$ cat src/rtl/spi_dac_rx.sv
// spi_dac_rx: receiver for the DAC end of an MCP4911-style SPI link.
//
// Samples the transmitter's chip select, SPI clock, data and LDAC lines in
// the sysclk domain. It decodes each 16-bit frame into BUF, GA_N, SHDN_N and
// a 10-bit code, and presents the latched DAC state as registers.
//
// Parameters:
//   SYNC_STAGES  synchroniser depth on each SPI input (>= 2)
//
// Ports:
//   sysclk       in   system clock (50 MHz)
//   rst_n        in   asynchronous active-low reset
//   dac_cs       in   chip select, active low, asynchronous
//   dac_sck      in   SPI clock, data sampled on rising edge
//   dac_sdi      in   serial data, MSB first
//   dac_ld       in   LDAC, active low (used only with SPI_DAC_RX_LDAC_EN)
//   dac_value    out  latched 10-bit DAC code
//   dac_buf      out  latched BUF bit
//   dac_gain_n   out  latched GA_N bit
//   dac_shdn_n   out  latched SHDN_N bit
//   frame_valid  out  one-cycle pulse when the output register updates
//   frame_err    out  one-cycle pulse on a malformed frame
//   frame_cnt    out  count of output-register updates, wraps 255 -> 0
//
// Configuration macro:
//   SPI_DAC_RX_LDAC_EN  when defined, accepted frames wait in an input
//                       register until a falling edge on dac_ld. When
//                       undefined, dac_ld is ignored and an accepted frame
//                       updates the outputs directly at cs rise.

module spi_dac_rx #(
    parameter int SYNC_STAGES = 2
) (
    input  logic       sysclk,
    input  logic       rst_n,
    input  logic       dac_cs,
    input  logic       dac_sck,
    input  logic       dac_sdi,
    input  logic       dac_ld,
    output logic [9:0] dac_value,
    output logic       dac_buf,
    output logic       dac_gain_n,
    output logic       dac_shdn_n,
    output logic       frame_valid,
    output logic       frame_err,
    output logic [7:0] frame_cnt
);

    typedef enum logic {
        StIdle,
        StShift
    } state_t;

    // Synchronisers, reset to the idle levels of each line
    logic [SYNC_STAGES-1:0] cs_sync;
    logic [SYNC_STAGES-1:0] sck_sync;
    logic [SYNC_STAGES-1:0] sdi_sync;
    logic                   cs_prev;
    logic                   sck_prev;

    always_ff @(posedge sysclk or negedge rst_n) begin
        if (!rst_n) begin
            cs_sync  <= '1;
            sck_sync <= '0;
            sdi_sync <= '0;
            cs_prev  <= 1'b1;
            sck_prev <= 1'b0;
        end else begin
            cs_sync  <= {cs_sync[SYNC_STAGES-2:0], dac_cs};
            sck_sync <= {sck_sync[SYNC_STAGES-2:0], dac_sck};
            sdi_sync <= {sdi_sync[SYNC_STAGES-2:0], dac_sdi};
            cs_prev  <= cs_sync[SYNC_STAGES-1];
            sck_prev <= sck_sync[SYNC_STAGES-1];
        end
    end

    logic cs_s;
    logic sdi_s;
    logic cs_rise;
    logic sck_rise;

    assign cs_s     = cs_sync[SYNC_STAGES-1];
    assign sdi_s    = sdi_sync[SYNC_STAGES-1];
    assign cs_rise  = cs_s & ~cs_prev;
    assign sck_rise = sck_sync[SYNC_STAGES-1] & ~sck_prev;

    state_t      state;
    logic [15:0] shreg;
    logic [4:0]  bit_cnt;

    // Frame evaluation at cs rise
    logic frame_done;
    logic accept;
    logic bad;

    assign frame_done = (state == StShift) && cs_rise;
    assign accept     = frame_done && (bit_cnt == 5'd16) && !shreg[15];
    assign bad        = frame_done && (bit_cnt != 5'd16) && (bit_cnt != 5'd0);

    logic       do_update;
    logic [9:0] upd_value;
    logic       upd_buf;
    logic       upd_gain_n;
    logic       upd_shdn_n;

`ifdef SPI_DAC_RX_LDAC_EN
    logic [SYNC_STAGES-1:0] ld_sync;
    logic                   ld_prev;
    logic                   ld_fall;
    logic [9:0]             in_value;
    logic                   in_buf;
    logic                   in_gain_n;
    logic                   in_shdn_n;
    logic                   pend;

    always_ff @(posedge sysclk or negedge rst_n) begin
        if (!rst_n) begin
            ld_sync <= '1;
            ld_prev <= 1'b1;
        end else begin
            ld_sync <= {ld_sync[SYNC_STAGES-2:0], dac_ld};
            ld_prev <= ld_sync[SYNC_STAGES-1];
        end
    end

    assign ld_fall = ~ld_sync[SYNC_STAGES-1] & ld_prev;

    // An ld fall coinciding with a malformed frame is dropped so that
    // frame_valid and frame_err never pulse together; pend stays set.
    assign do_update = ld_fall && cs_s && !bad && (pend || accept);

    // A frame accepted in the same cycle as the ld fall is the newest data
    assign upd_value  = accept ? shreg[11:2] : in_value;
    assign upd_buf    = accept ? shreg[14]   : in_buf;
    assign upd_gain_n = accept ? shreg[13]   : in_gain_n;
    assign upd_shdn_n = accept ? shreg[12]   : in_shdn_n;
`else
    logic unused_ld;
    assign unused_ld = dac_ld;

    assign do_update  = accept;
    assign upd_value  = shreg[11:2];
    assign upd_buf    = shreg[14];
    assign upd_gain_n = shreg[13];
    assign upd_shdn_n = shreg[12];
`endif

    always_ff @(posedge sysclk or negedge rst_n) begin
        if (!rst_n) begin
            state       <= StIdle;
            shreg       <= '0;
            bit_cnt     <= '0;
            dac_value   <= '0;
            dac_buf     <= 1'b0;
            dac_gain_n  <= 1'b1;
            dac_shdn_n  <= 1'b0;
            frame_valid <= 1'b0;
            frame_err   <= 1'b0;
            frame_cnt   <= '0;
`ifdef SPI_DAC_RX_LDAC_EN
            in_value    <= '0;
            in_buf      <= 1'b0;
            in_gain_n   <= 1'b1;
            in_shdn_n   <= 1'b0;
            pend        <= 1'b0;
`endif
        end else begin
            frame_valid <= 1'b0;
            frame_err   <= bad;

            case (state)
                StIdle: begin
                    shreg   <= '0;
                    bit_cnt <= '0;
                    if (!cs_s) begin
                        state <= StShift;
                    end
                end
                StShift: begin
                    if (cs_rise) begin
                        state <= StIdle;
                    end else if (sck_rise) begin
                        shreg <= {shreg[14:0], sdi_s};
                        if (bit_cnt != 5'd17) begin
                            bit_cnt <= bit_cnt + 5'd1;
                        end
                    end
                end
            endcase

            if (do_update) begin
                dac_value   <= upd_value;
                dac_buf     <= upd_buf;
                dac_gain_n  <= upd_gain_n;
                dac_shdn_n  <= upd_shdn_n;
                frame_valid <= 1'b1;
                frame_cnt   <= frame_cnt + 8'd1;
            end

`ifdef SPI_DAC_RX_LDAC_EN
            // Last accepted frame wins; an update consumes it
            if (accept) begin
                in_value  <= shreg[11:2];
                in_buf    <= shreg[14];
                in_gain_n <= shreg[13];
                in_shdn_n <= shreg[12];
            end
            if (do_update) begin
                pend <= 1'b0;
            end else if (accept) begin
                pend <= 1'b1;
            end
`endif
        end
    end

endmodule

$ cat config.mk
export PLATFORM = asap7
export DESIGN_NAME = spi_dac_rx
export DESIGN_NICKNAME = d
export VERILOG_FILES = /design/src/rtl/spi_dac_rx.sv
export SDC_FILE = /design/constraint.sdc
export NUM_CORES = 1
export LEC_CHECK = 0
export BUFFER_PORTS_ARGS = -buffer_cell BUFx2_ASAP7_75t_R
export CAP_MARGIN = 25
export CORE_MARGIN = 1.2
export CORE_UTILIZATION = 25
export CORNER = BC
export DETAILED_ROUTE_END_ITERATION = 10
export HOLD_SLACK_MARGIN = 6.0
export PLACE_DENSITY = 0.51
export SYNTH_ARGS = -nofsm -noshare
export SYNTH_HDL_FRONTEND = slang
export SYNTH_SLANG_ARGS = --single-unit
$ cat constraint.sdc
# times in ps, capacitances in fF
create_clock -name sysclk -period 200 [get_ports sysclk]
set_input_delay 40 -clock sysclk [delete_from_list [all_inputs] [get_ports sysclk]]
set_output_delay 40 -clock sysclk [all_outputs]
set_load 2 [all_outputs]
==> summary.md, run 1 <==
| Metric | Value |
|---|---|
| Vias in the first global route | about 1800 |
| # IOs | 29 |
| Post-route setup TNS | 0 ps |
| Dpl ws | around 13 ps |
| TritonCTS clock tree | done |
| Avg WL per Cell | roughly 1.3 um |
| Post-synth top area cell | DFFASRHQNx1 |
| GR Layer Usage M4 | 0.0150 |
| Seq pwr share | 0.503 |
| Cts repair resizes | 0 |
| Port buffer count | 27 |
| Finished Cell Area | about 42 sq um |
| Status | completed |
| Worst skew pair latency | ~45 ps |
| Max_slew headroom | 0.694 |
| Worst setup SP type | flip-flop |
| Cell area after placement | 40.5 sq um |
| Clock Sink Count | 53 |
| Crit. End Element | flip-flop |
| Synth warn | 1 |
| CTS max path bufs | 2 |
| Clk slew on worst S/H paths | approximately 22 ps |
| Pre-antenna DRT Iters | 4 |
| Antenna cells | 0 |
| Placer Congestion | 0.512 |
| Setup Buffers After CTS | 0 |
| Remaining antenna violation count | 0 |
| F_max | 5270 MHz |
| Worst slew pin tran | just under 100 ps |
| Commonest non-fill, non-tap cells in the layout | DFFASRHQNx1, TIEHIx1, INVx1 |
| Top cell type's share of synthesized area | 0.597 |
| Share of cells above drive strength 1 | 0.321 |
| Dpl hpwl | roughly 360 um |
| Sw frac | 0.343 |
| Synthesized area per cell | ~0.16 sq um |
| Cell area power density | 13900 nW/um^2 |
| Final Cycle Share | 0.949 |
| Area grow syn2layout | 24.0% |
| M2 WL | roughly 210 um |
| Combinational power share | 0.139 |
| Worst path required time | roughly 230 ps |
| Die H | between 10 and 15 um |
| IR drop worst, VDD | 4.14 mV |
| M3 usage | 0.0643 |
| Placed cell count | about 370 |
| Largest net degree at the start of global routing | 27 |
| Root buf cell | BUFx4 |
| Worst clock skew | approximately 2.9 ps |
| DRC viols | 0 |
| MaxCap Viol Count | 0 |
| Routed wire length | between 500 and 600 um |
| Grt ovf | 0 |
| Final hold violation count | 0 |
| Final worst setup slack | roughly 10 ps |
| Total CTS buffers | 5 |
| Routed wire length on M3 | 244 um |
| CP Data Arrival Time | roughly 220 ps |
| Initial DRC Count | 45 |
| Cell Rows | 42 |
| Psw | between 0.15 and 0.2 mW |
| Via density | 5.18 |
| Top cells by area, synth | DFFASRHQNx1, NAND2x1, OA211x2 |
| Nets | 307 |
| Register area share after synthesis | 0.597 |
| GRT Total Usage | 0.0340 |
| # hold bufs at CTS | 6 |
| DR WL M4 | ~35 um |
| Die ar. | about 200 sq um |
| Pleak | 18.9 nW |
| Initial Utilization | 0.257 |
| Final setup violation count | 0 |
| Mapped Cells | between 200 and 250 |
| Distinct cells, synth | 25 |
| Final std cells w/o fill | around 390 |
| Crit path time final | roughly 190 ps |
| Core region area | roughly 130 sq um |
| Fin. max-slew vios | 0 |
| Routing usage on M2 | 0.0762 |
| Fin util | 0.319 |
| CP max FO | 24 |
| Clk pwr share | 0.358 |
| Pint | ~0.38 mW |
| Register bit total from synthesis | 53 |
| Via count | about 2000 |
| Die width | about 14 um |
| Worst setup path category | flip-flop to flip-flop |
| RSZ-0062 raised after global routing | no |
| Hold Crit Class | input port to async pin |
| H-tree Lvls | 2 |
| Most used routing layer | M2 |
| Global-route wire length before repair | 854 um |
| Synthesized area | 33.7 sq um |
==> final timing paths <==
| kind | end | start | cells past startpoint | slack (ps) |
|---|---|---|---|---|
| max | dac_value[5] | bit_cnt[3] | 4 | 10 |
| min | sck_sync[0] | rst_n | 2 | 13 |
| max reg2reg | dac_value[5] | bit_cnt[3] | 4 | 10 |
| min reg2reg | sck_sync[1] | sck_sync[0] | 1 | 31 |
| max in group asynchronous | shreg[2] | rst_n | 3 | 122 |
| min in group sysclk | sdi_sync[0] | dac_sdi | 3 | 15 |
==> power by group through the flow <==
stage	logic [mW]	registers (mW)	clock network [mW]
final	0.0806	0.292	0.208
after global routing	0.0864	0.293	0.226
after detailed placement	0.0782	0.300	0
after CTS	0.0808	0.292	0.216
after global placement	0.0780	0.300	0
after floorplan	0.0571	0.301	0
==> stage by stage <==
stage	hold slack, ps	total power [mW]
2_1_floorplan	14.2	0.358
3_3_place_gp	31.2	0.378
3_5_place_dp	31.2	0.379
4_1_cts	6.79	0.589
5_1_grt	12.8	0.606
6_report	13.3	0.580
==> cell usage after synthesis (all sizes together) <==
library cell	number
AND3	4
AND4	3
BUF	9
OR2	1
OA211	18
NOR2	5
OAI21	1
AO211	1
OA21	16
AO21	3
AND2	1
OA31	1
OR4	2
OR3	1
INV	44
XNOR2	7
NAND2	29
TIEHI	1
DFFASRHQN	53
AND5	4
AOI21	3
==> routing by layer <==
layer  share of wire  vias to the layer above
M4             0.069                       21
M6                 0                        0
M3              0.48                       62
M5             0.028                        0
M2              0.42                     1125
M1                 -                      790
M7                 0                        -
==> kinds of logic after synthesis <==
kind of cell | synth area share
simple gates | 0.141
buf+inv | 0.0818
other cells | 0.00130
flops | 0.597
xor+xnor | 0.0338
compound gates | 0.146
==> state kept, by name, indices dropped and copies added, names as in the netlist, 2 cells and up <==
signal / cells
shreg: 16
dac_value: 10
frame_cnt: 8
bit_cnt: 5
cs_sync: 2
sck_sync: 2
sdi_sync: 2
==> critical path, stage by stage, from the launching register on <==
cell         delay, ps
DFFASRHQNx1         46
AND4x1              31
AND5x2              46
BUFx6f              26
OA21x2              21
==> layout make-up <==
class / count / area (sq um)
fillers: 645 / 89.3
flip-flops and latches: 53 / 20.1
multi-input cells: 100 / 10.8
repair buffers: 44 / 3.41
well taps: 84 / 2.45
tie cells: 53 / 2.32
inverters: 44 / 1.92
clock buffers: 5 / 0.510
clock inverters: 3 / 0.262
No activity file was read; power rests on OpenSTA's default activity.
==> run 2: changes to the inputs <==
ABC_AREA = 1   (was default)
PLACE_DENSITY = 0.5   (was 0.51)
==> summary.md, run 2 <==
| Metric | Value |
|---|---|
| Final setup violation count | 0 (unchanged) |
| Commonest non-fill, non-tap cells in the layout | DFFASRHQNx1, TIEHIx1, INVx1 |
| Synth warn | 1 (unchanged) |
| Routed wire length | 624 um (+23%) |
| Post-route setup TNS | 0 ps (unchanged) |
| Multi-input gate area | 15.5 sq um (+44%) |
| Flop-to-flop setup slack | 16 ps (+6 ps) |
| Crit. End Element | output port |
| Pleak | 21.6 nW (+14%) |
| Distinct cells, synth | 23 (-8.0%) |
| Synthesized area per cell | 0.154 sq um (-5.3%) |
| Worst skew pair latency | 46 ps (about the same) |
| Fin Hold WS | 14.6 ps (+1.31 ps) |
| Main synth FF type | DFFASRHQNx1 |
| CP max FO | 4 (-83%) |
| DR WL M4 | 26 um (-26%) |
| Final hold violation count | 0 (unchanged) |
| Worst Hold Launch | dac_sck |
| Worst path required time | 160 ps (-73 ps) |
| Reg-to-reg startpoint | bit_cnt[4] |
| Dpl hpwl | 455 um (+25%) |
| Die ar. | 222 sq um (+13%) |
| Worst clock skew | 3.47 ps (+0.577 ps) |
| Cell area after placement | 46.4 sq um (+15%) |
| Hold Crit Class | input port to flip-flop |
| Largest regs | shreg (16), dac_value (10), frame_cnt (8) |
| F_max | 5380 MHz (+2.0%) |
| Fin. max-slew vios | 0 (unchanged) |
| CTS max path bufs | 2 (unchanged) |
| Routed wire length on M3 | 315 um (+29%) |
| Remaining antenna violation count | 0 (unchanged) |
| Post-synthesis simple-gate area fraction | 0.203 (+0.0623) |
| TritonCTS clock tree | done |
| Grt ovf | 0 (unchanged) |
| Max_slew headroom | 0.675 (-0.0191) |
| Most frequent cell after synthesis | DFFASRHQNx1 |
| Fin util | 0.318 (about the same) |
| Initial Utilization | 0.259 (+0.00241) |
| Post-synthesis compound-gate area fraction | 0.165 (+0.0195) |
| Xor/xnor share of the synthesized area | 0.0287 (-0.00509) |
| M2 WL | 257 um (+20%) |
| Die H | 14.9 um (+6.5%) |
| Register Area | 20.1 sq um (unchanged) |
| IR drop worst, VDD | 3.66 mV (-11%) |
| Pre-antenna DRT Iters | 3 (-1) |
| Max Used Layer | M5 |
| Worst R2R End | frame_cnt[2] |
| Via density | 5.28 (+2.1%) |
| Synth top cells by count | DFFASRHQNx1, INVx1, OAI21x1, NAND2x1, OR4x1 |
| Hold depth | 3 |
| RSZ-0062 raised after global routing | no |
| Global-route wire length before repair | 1.09 mm (+28%) |
| Register area share after synthesis | 0.513 (-0.0833) |
| Synthesized area | 39.1 sq um (+16%) |
| H-tree Lvls | 2 (unchanged) |
| CP Data Arrival Time | 146 ps (-76 ps) |
| Nets | 361 (+18%) |
| Largest family of logic cells by synthesized area | simple AND/OR/NAND/NOR gates |
| Cell Rows | 45 (+7.1%) |
| FILL cells | 724 (+12%) |
| Total CTS buffers | 5 (unchanged) |
| Avg WL per Cell | 1.40 um (+6.1%) |
| Total power | 0.620 mW (+6.9%) |
| Top cells by area, synth | DFFASRHQNx1, OAI21x1, INVx1 |
| Placer Congestion | 0.506 (-1.3%) |
| # IOs | 29 (unchanged) |
| Antenna cells | 0 (unchanged) |
| Root buf cell | BUFx4 |
| Via count | 2356 (+18%) |
| Mapped Cells | 254 (+23%) |
| WHS Endpoint | sck_sync[0] |
| MaxCap Viol Count | 0 (unchanged) |
| Die width | 14.9 um (+6.5%) |
| Share of cells above drive strength 1 | 0.228 (-0.0937) |
| Status | completed |
| Worst slew pin tran | 104 ps (+6.10 ps) |
| Largest net degree at the start of global routing | 29 (+7.4%) |
| Clk slew on worst S/H paths | 23 ps (about the same) |
| Clock Sink Count | 53 (unchanged) |
| Initial DRC Count | 61 (+36%) |
| Crit path time final | 186 ps (-3.73 ps) |
| Register bit total from synthesis | 53 (unchanged) |
| Worst setup SP type | flip-flop |
| Cell area power density | 12900 nW/um^2 (-7.1%) |
| Top cell type's share of synthesized area | 0.513 (-0.0833) |
| Port buffer count | 27 (unchanged) |
| DRC viols | 0 (unchanged) |
| Vias in the first global route | 2313 (+26%) |
| Finished Cell Area | 48.0 sq um (+15%) |
| Top reg by flops | shreg |
| Core region area | 151 sq um (+15%) |
| Post-synth top area cell | DFFASRHQNx1 |
| Adder-cell share of the synthesized area | 0 (unchanged) |
| GRT Total Usage | 0.0373 (+0.00330) |
| Reg2reg path depth | 6 (+2) |
| Final Cycle Share | 0.930 (-0.0186) |
| Worst setup path category | flip-flop to output port |
| Async S/R FF share, synth | 1.00 (unchanged) |
| Area grow syn2layout | 22.7% |
| Max reg flops | 16 (unchanged) |
-- run 2: critical path: stages (launching register included) --
cell         delay, ps
DFFASRHQNx1         58
INVx1               22
BUFx2               20
-- run 2: metrics by stage --
stage                     worst slack (ps)  cells
after floorplan                       30.0    306
after global placement                7.33    427
after detailed placement              6.86    427
after CTS                             4.75    441
after global routing                  5.94    446
final                                 14.0    446
-- run 2: cells by family (layout without fill, tap and decap cells) --
logic type	Yosys count	in the layout
buf+inv	63	113
flops	53	53
compound gates	56	56
xor+xnor	7	7
simple gates	74	74
other cells	1	53
-- run 2: final cells by class --
class,count,area share
Timing Repair Buffer,54,0.0929
Clock buffer,5,0.0106
Multi-Input combinational cell,137,0.324
Tie cell,53,0.0483
Clock inverter,3,0.00516
Inverter,51,0.0467
Tap cell,90,0.0546
Sequential cell,53,0.418
-- run 2: what timing repair did --
item | CTS | global route
endpoints found under the setup margin | 0 | 13
hold buffers | 6 | 1
endpoints found under the hold margin | 3 | 3
setup buffers | 0 | 4
resized for setup | 0 | 0
-- run 2: worst max-delay path by stage --
stage | from | endpoint | slack (ps) | depth (start not counted)
3_5_place_dp | bit_cnt[4] | dac_value[3] | 7 | 6
4_1_cts | bit_cnt[4] | dac_value[3] | 5 | 6
6_report | frame_cnt[2] | frame_cnt[2] | 14 | 2
3_3_place_gp | bit_cnt[4] | dac_value[2] | 7 | 6
2_1_floorplan | bit_cnt[4] | frame_cnt[2] | 30 | 5
5_1_grt | frame_cnt[2] | frame_cnt[2] | 6 | 2
-- run 2: routing by layer --
layer,GRT usage,vias to the layer above
M1,-,944
M7,0,-
M4,0.0110,21
M5,0.0168,0
M3,0.0739,61
M2,0.0803,1330
M6,0,0
-- run 2: power breakdown --
part / switching [mW] / internal [mW] / total, mW
sequential: 0.00768 / 0.255 / 0.262
clock: 0.140 / 0.0704 / 0.211
combinational: 0.102 / 0.0458 / 0.147
total: 0.249 / 0.371 / 0.620
